**src/rtl/grf_read_port_if.sv**
```systemverilog
// grf_read_port_if: D-stage read and W-stage write bundle of the general register file
interface grf_read_port_if #(parameter int DW = 32, parameter int AW = 5, parameter int CW = 32);
  logic [AW-1:0] A1;
  logic [AW-1:0] A2;
  logic [DW-1:0] RD1;
  logic [DW-1:0] RD2;
  logic          RFWr;
  logic [AW-1:0] A3;
  logic [DW-1:0] WD;
  logic [31:0]   WPC;
  logic [CW-1:0] wr_cnt;
  modport master (output A1, A2, RFWr, A3, WD, WPC, input RD1, RD2, wr_cnt);
  modport slave (input A1, A2, RFWr, A3, WD, WPC, output RD1, RD2, wr_cnt);
endinterface

```
**src/rtl/grf_read_port.sv**
```systemverilog
// grf_read_port: MIPS register file with two bypassed read ports and a retired-write counter; GRF_LOG_EN enables write logging
module grf_read_port #(
  parameter int DW = 32,
  parameter int AW = 5,
  parameter int CW = 32
) (
  input logic clk,
  input logic reset,
  grf_read_port_if.slave b
);
  localparam int NREG = 2 ** AW;
  logic [DW-1:0] r_reg [NREG];
  logic [CW-1:0] r_wr_cnt;
  logic          w_we;
  assign w_we = b.RFWr && (b.A3 != '0);
  always_ff @(posedge clk) begin
    if (reset) begin
      for (int i = 0; i < NREG; i++) r_reg[i] <= '0;
      r_wr_cnt <= '0;
    end else if (w_we) begin
      r_reg[b.A3] <= b.WD;
      r_wr_cnt <= r_wr_cnt + 1'b1;
    end
  end
  // W->D bypass: a same-cycle write wins over the stored value
  assign b.RD1 = (b.A1 == '0) ? '0 : (b.RFWr && b.A3 == b.A1) ? b.WD : r_reg[b.A1];
  assign b.RD2 = (b.A2 == '0) ? '0 : (b.RFWr && b.A3 == b.A2) ? b.WD : r_reg[b.A2];
  assign b.wr_cnt = r_wr_cnt;
`ifdef GRF_LOG_EN
  always_ff @(posedge clk) begin
    if (!reset && w_we) $display("%d@%h: $%d <= %h", $time, b.WPC, b.A3, b.WD);
  end
`else
  logic w_unused_wpc;
  assign w_unused_wpc = ^b.WPC;
`endif
endmodule

```
**src/flat_wrapper.sv**
```systemverilog
// flat-port wrapper written by rule: the top's interface ports become plain ports
module grf_read_port_flat 
#(
  parameter int DW = 32,
  parameter int AW = 5,
  parameter int CW = 32
)
  (clk, reset, b_A1, b_A2, b_RFWr, b_A3, b_WD, b_WPC, b_RD1, b_RD2, b_wr_cnt);
  grf_read_port_if #(.DW(DW), .AW(AW), .CW(CW)) b_i ();
  input logic clk;
  input logic reset;
  input wire logic [$bits(b_i.A1)-1:0] b_A1;
  input wire logic [$bits(b_i.A2)-1:0] b_A2;
  input wire logic [$bits(b_i.RFWr)-1:0] b_RFWr;
  input wire logic [$bits(b_i.A3)-1:0] b_A3;
  input wire logic [$bits(b_i.WD)-1:0] b_WD;
  input wire logic [$bits(b_i.WPC)-1:0] b_WPC;
  output wire logic [$bits(b_i.RD1)-1:0] b_RD1;
  output wire logic [$bits(b_i.RD2)-1:0] b_RD2;
  output wire logic [$bits(b_i.wr_cnt)-1:0] b_wr_cnt;
  assign b_i.A1 = b_A1;
  assign b_i.A2 = b_A2;
  assign b_i.RFWr = b_RFWr;
  assign b_i.A3 = b_A3;
  assign b_i.WD = b_WD;
  assign b_i.WPC = b_WPC;
  assign b_RD1 = b_i.RD1;
  assign b_RD2 = b_i.RD2;
  assign b_wr_cnt = b_i.wr_cnt;
  grf_read_port #(.DW(DW), .AW(AW), .CW(CW)) u_core (.clk(clk), .reset(reset), .b(b_i));
endmodule
```
**config.mk**
```make
export PLATFORM = ihp-sg13g2
export DESIGN_NAME = grf_read_port_flat
export DESIGN_NICKNAME = d
export VERILOG_FILES = /design/src/rtl/grf_read_port_if.sv /design/src/rtl/grf_read_port.sv /design/src/flat_wrapper.sv
export SDC_FILE = /design/constraint.sdc
export NUM_CORES = 2
export LEC_CHECK = 0
export BUFFER_PORTS_ARGS = -buffer_cell sg13g2_buf_4
export CAP_MARGIN = 0
export CORE_AREA = 30 30 618 445
export DETAILED_ROUTE_END_ITERATION = 6
export DIE_AREA = 0 0 648 475
export HOLD_SLACK_MARGIN = 0.06
export PLACE_DENSITY_LB_ADDON = 0.05
export SLEW_MARGIN = 0
export SYNTH_ARGS = -nofsm -noshare
export SYNTH_HDL_FRONTEND = slang
export SYNTH_SLANG_ARGS = --single-unit
```
**constraint.sdc**
```tcl
create_clock -name clk -period 1.72 [get_ports clk]
set_clock_uncertainty 0.1 [all_clocks]
set_input_delay 0.172 -clock clk [delete_from_list [all_inputs] [get_ports clk]]
set_output_delay 0.172 -clock clk [all_outputs]
set_load 0.02 [all_outputs]
```
After elaboration in Yosys (flattened, before gate mapping)
Memories as Yosys holds them, arrays and structs flattened.
Cells that the tools add are included.

storage, ports and cells
  bits in writable memories = 1,024
  latch bits = 0
  memories kept = 1
  bits in registers = 32
  bits of input ports = 82
  ROM bits = 0
  logic and storage cells = 24

cells by class
  reduce and logical (&&, ||, !) cells = 7
  multipliers = 0
  equal/unequal tests = 2
  multiplexer cells = 12
  order comparisons = 0
  shift-type cells = 0
  add/sub/neg operators = 1
  divide/modulo/power cells = 0
  bitwise gates (word level) = 0

memory list
  name          words  width  rd ports  clocked after memory_dff  wr ports  RTL line             source
  u_core.r_reg  32     32     2         0                         32        grf_read_port.sv:12  logic [DW-1:0] r_reg [NREG];

operators with widths
  kind                                                             count
  32-bit two-way mux                                               5
  32-bit by 1-bit adder with 32-bit output, second input constant  1
  32-bit OR reduction                                              1
  5-bit equality test                                              2
  5-bit zero test                                                  2
  1-bit two-way mux                                                6
  5-bit two-way mux                                                1
  5-bit nonzero test                                               1
  1-bit logical AND                                                3

Depth between registers and ports, before layout
  word-level depth = 7
  gate-level depth with buffers = 10
  gate-level depth less buffers = 6

Least setup slack after synthesis
No wires, ideal clock.

  path kind = in2out
  start point = input b_A1[2]
  end point = output b_RD1[0]
  slack = 189 ps
  stages on the path = 7
  arrival = 1,259 ps
  path through = buf_8 buf_8 buf_4 buf_4 mux4_1 mux4_1 a21o_1

on the way
  word-level cells in the longest chain between the ends = 4

ends and longest elaborated chain
  element                                                     RTL line             source
  start: declaration                                          flat_wrapper.sv:12   input wire logic [$bits(b_i.A1)-1:0] b_A1;
  branches (longest 3 deep; another with memory 32 x 32 bit)  --
  32-bit two-way mux (*)                                      grf_read_port.sv:26  assign b.RD1 = (b.A1 == '0) ? '0 : (b.RFWr && b.A3 == b.A1) ? b.WD : r_reg[b.A1];
  end: declaration                                            flat_wrapper.sv:18   output wire logic [$bits(b_i.RD1)-1:0] b_RD1;

Mark *: on every way between the ends.

==> run summary <==
The run finished, with violations left. The checks that failed: fanout limit, setup timing. The fraction of final layout cells sized beyond drive strength 1 is 17.2%. The mapped cell area came out at approximately 110,000 µm². The clock passes through at most 4 buffers. The kind of cell with the highest combined delay along the critical path is simple AND/OR/NAND/NOR gates. The clock slew seen by the registers of the worst setup and hold paths is approximately 30 ps.

The area of the die came out at slightly above 300,000 µm². For the worst setup path, the data arrival time is slightly above 2000 ps. The most common flop cell mapped by yosys is dfrbpq_1. The number of clock sinks is approximately 1.0k. The area of the placeable core is about 240,000 µm². The net total in the final layout came out at ~8.5k. The largest stage delay on the critical path is around 370 ps.

The initial antenna violation count came out at 7. The number of clock buffers added by TritonCTS is about 180. The worst hold path belongs to the class reg2reg. Once routing completed, OpenROAD measured the worst setup slack at -581 ps. The max-fanout violation count is 1. The max-slew violation total from the final report came out at 0. The count of standard-cell rows is ~110. The final HPWL from detailed placement is around 270 mm. The number of vias per cell after detailed routing came out at between 6 and 7. The critical path contains buffers and inverters numbering 2 combined. The count of cell instances traversed by the critical path is 7. Among all cell types in the netlist, the one instantiated most often is o21ai_1. The critical path starts at u_core.r_reg[17][5]. The cell area reported after detailed placement came out at between 100,000 and 150,000 µm². The largest individual stage delay along the critical path comes from the cell o21ai_1. The Metal3 wire length came out at 166 mm. TritonCTS built the clock tree.

The area overhead of the layout relative to synthesis is 27.5%. The overall track demand over capacity in global routing is about 14%. The die outline width is about 650 µm. The power spent charging and discharging nets came out at around 11 mW. Pin placement for this block handled 178 I/O pins. Summed over all layers, the routed wires come to 340 mm. Measured against its own limit, the worst slew margin works out to 80.6%. The minimum hold slack is between 200 and 250 ps. The power density over the cells came out at 424 nW/µm². The worst setup path is captured at an output pin. The clock period minus worst slack came out at ~2300 ps. The depth of the worst register-to-register path is 8.

The peak supply drop is approximately 40 mV. After synthesis, the largest area contributor takes up between 40% and 50% of total cell area. The startpoint identified for the worst register-to-register timing path is u_core.b.wr_cnt[11]. The endpoint of the most critical register-to-register path is u_core.b.wr_cnt[23]. Averaged over all synthesized cells, the footprint is around 18 µm². The setup TNS after final layout is -13,600 ps. The part of the total power dissipated in the clock network is roughly 38%.

The maximum clock frequency came out at 435 MHz. Data on the critical path is required at its endpoint by roughly 1500 ps. The gate count of the mapped netlist came out at around 6.3k. The static leakage is between 7000 and 8000 nW.

The number of antenna diodes in the final layout is 0. By area the synthesized netlist is led by dfrbpq_1 44%, mux4_1 15%, o21ai_1 9.0%. Ranked by instance count, the synthesized netlist is headed by 1,121 x o21ai_1, 1,068 x nand2_1, 1,064 x nand2b_1.

The count of maximum capacitance violations came out at 0. The via count of the first global-routing pass came to 53.8k. The relative contribution of combinational cells to total power is under 10%.

For the pin with the worst max-slew slack, the measured transition is 487 ps. The flip-flop count of the largest register after layout is about 1,000. Of the total power, the share spent switching nets is between 10% and 20%. Detailed routing inserted a total of between 50k and 60k vias. CTS placed an instance of buf_16 at the clock tree root. The wire length of the first global-routing pass came out at 470 mm. The routed length per instance is ~40 µm. Entering global routing, the biggest net connects 17 pins. The internal power of the cells totals roughly 50 mW. The final critical-path share of the clock period came out at 134%. The number of hold violations in the final report is 0. For this block, wires on Metal2 add up to between 150 and 200 mm. Routed signal wires occupy layers up through Metal5. Following the worst setup path forward leads to its endpoint at b_RD2[5]. The sequential-to-total area share from yosys stat came out at ~44%. The critical path in this run is classified as reg2out. The congestion estimate from routability-driven global placement came to 0.505.

The later pin in the worst-skew pair is clocked with a latency of about 440 ps. The total length of routed Metal4 wires is between 10 and 15 mm. The total DRC errors in the routed layout is 0. For this configuration, the core starts out at a cell density of around 47%. The filler cell count in the final layout came out at 12.4k. Summing all non-filler instances in the final layout gives an area of ~140,000 µm². The maximum net fanout on the critical path is 2.

The length of the first detailed-routing pass in iterations came out at 6. The number of different library cells used by synthesis comes to 39. The count of port buffers added during placement came out at roughly 150. Setup repair after global routing could not meet its margin everywhere.

From bottom edge to top edge, the die measures roughly 480 µm. The total grt overflow came out at 0. During tapcell insertion the tool placed 0 well taps. STA classifies the critical path startpoint as a flip-flop. The total number of yosys warnings is 1. The count of antenna-violating nets left after detailed routing came out at 0. The deepest level of the CTS H-tree came out at 5. The setup slack of the most critical reg-to-reg path came out at 90 ps. The synthesized design spends more area on one cell type than any other, namely dfrbpq_1. Setup violations remaining at the end of the flow were counted as 63.

Synthesis inferred 1,024 register bits. The share of total power in sequential cells is between 50% and 60%. Walking the worst path, the cells encountered are mux4_1, nor3_2, nor4_2, nand4_1, o21ai_1, buf_2, buf_8. The first-iteration detailed-routing DRC count is approximately 3.5k.
## per-layer routing
layer | vias up | global-route usage, %
Metal2 | 25626 | 30.6
Metal3 | 1743 | 24.6
Metal5 | - | 0.0303
Metal1 | 26467 | -
Metal4 | 36 | 0.507
## cell usage in the layout, fill, tap and decap left out, types with 25 or more instances in the layout
master	Yosys	final
buf_4	236	241
a22oi_1	62	62
a221oi_1	97	97
nor3_2	0	28
nor3_1	60	32
o21ai_1	1121	1121
nor2b_1	38	35
nand2_1	1068	1057
dlygate4sd3_1	0	33
dfrbpq_2	0	217
mux4_1	440	440
nor2_2	7	25
nand2b_1	1064	1064
nand3_1	72	72
buf_16	2	255
buf_8	110	362
dfrbpq_1	1024	807
mux2_1	118	115
xor2_1	27	27
buf_2	128	262
buf_1	261	736
tiehi	1	1024
nor2_1	147	129
## through the flow
| step | total power [mW] | cells | util, % | setup WS [ps] |
|---|---|---|---|---|
| 6_report | 61.2 | 8460 | 59.6 | -581 |
| 5_1_grt | 62.4 | 8460 | 59.6 | -794 |
| 4_1_cts | 61.0 | 8450 | 59.4 | -747 |
| 3_5_place_dp | 38.0 | 8205 | 54.8 | -1190 |
| 3_3_place_gp | 38.0 | 8202 | 54.8 | -1040 |
| 2_1_floorplan | 36.0 | 7308 | - | 189 |
## timing repair
action                                  CTS  global route
resized for setup                       435           107
setup buffers                            58            19
pin swaps                               142            73
hold buffers                             33             0
endpoints found under the hold margin   622             0
endpoints found under the setup margin   64            64
## worst register-to-register path, stage delays in order, from the launching register on
cell	delay (ps)
dfrbpq_1	240
nand4_1	150
buf_1	120
nor4_2	170
and4_1	270
buf_8	120
nand4_1	160
xor2_1	140
nor2_2	50
## worst min path at each step
| stage | from | endpoint | slack [ps] | cells past startpoint |
|---|---|---|---|---|
| 2_1_floorplan | u_core.r_reg[14][17] | u_core.r_reg[14][17] | 180 | 2 |
| 3_3_place_gp | u_core.r_reg[28][25] | u_core.r_reg[28][25] | 200 | 2 |
| 3_5_place_dp | u_core.r_reg[7][19] | u_core.r_reg[7][19] | 200 | 2 |
| 4_1_cts | b_WD[13] | u_core.r_reg[15][13] | 70 | 4 |
| 5_1_grt | b_WD[7] | u_core.r_reg[12][7] | 80 | 4 |
| 6_report | u_core.r_reg[25][9] | u_core.r_reg[25][9] | 210 | 2 |
## final cells by class
| class | instances | area, µm² | area share [%] |
|---|---|---|---|
| Clock buffer | 177 | 8030 | 5.57 |
| Inverter | 21 | 122 | 0.0843 |
| Multi-Input combinational cell | 4502 | 54300 | 37.6 |
| Sequential cell | 1024 | 50600 | 35.1 |
| Tie cell | 1024 | 7430 | 5.15 |
| Timing Repair Buffer | 1712 | 23800 | 16.5 |
## cells by family after synthesis
| logic type | after synthesis | synth area share (%) |
|---|---|---|
| xor+xnor | 41 | 0.526 |
| buf+inv | 758 | 8.21 |
| compound gates | 1340 | 11.4 |
| simple gates | 2563 | 18.8 |
| flops | 1024 | 44.4 |
| mux | 558 | 16.7 |
| other cells | 1 | 0.00642 |
## power by group through the flow
| stage | clock network, mW | logic [mW] | registers [mW] |
|---|---|---|---|
| finish | 23.0 | 5.56 | 32.6 |
| global route | 23.9 | 5.83 | 32.6 |
| CTS | 23.0 | 5.45 | 32.6 |
| detailed placement | 0 | 5.19 | 32.8 |
| global placement | 0 | 5.17 | 32.8 |
| floorplan | 0 | 3.20 | 32.8 |
Power figures use the tool's default switching activity.
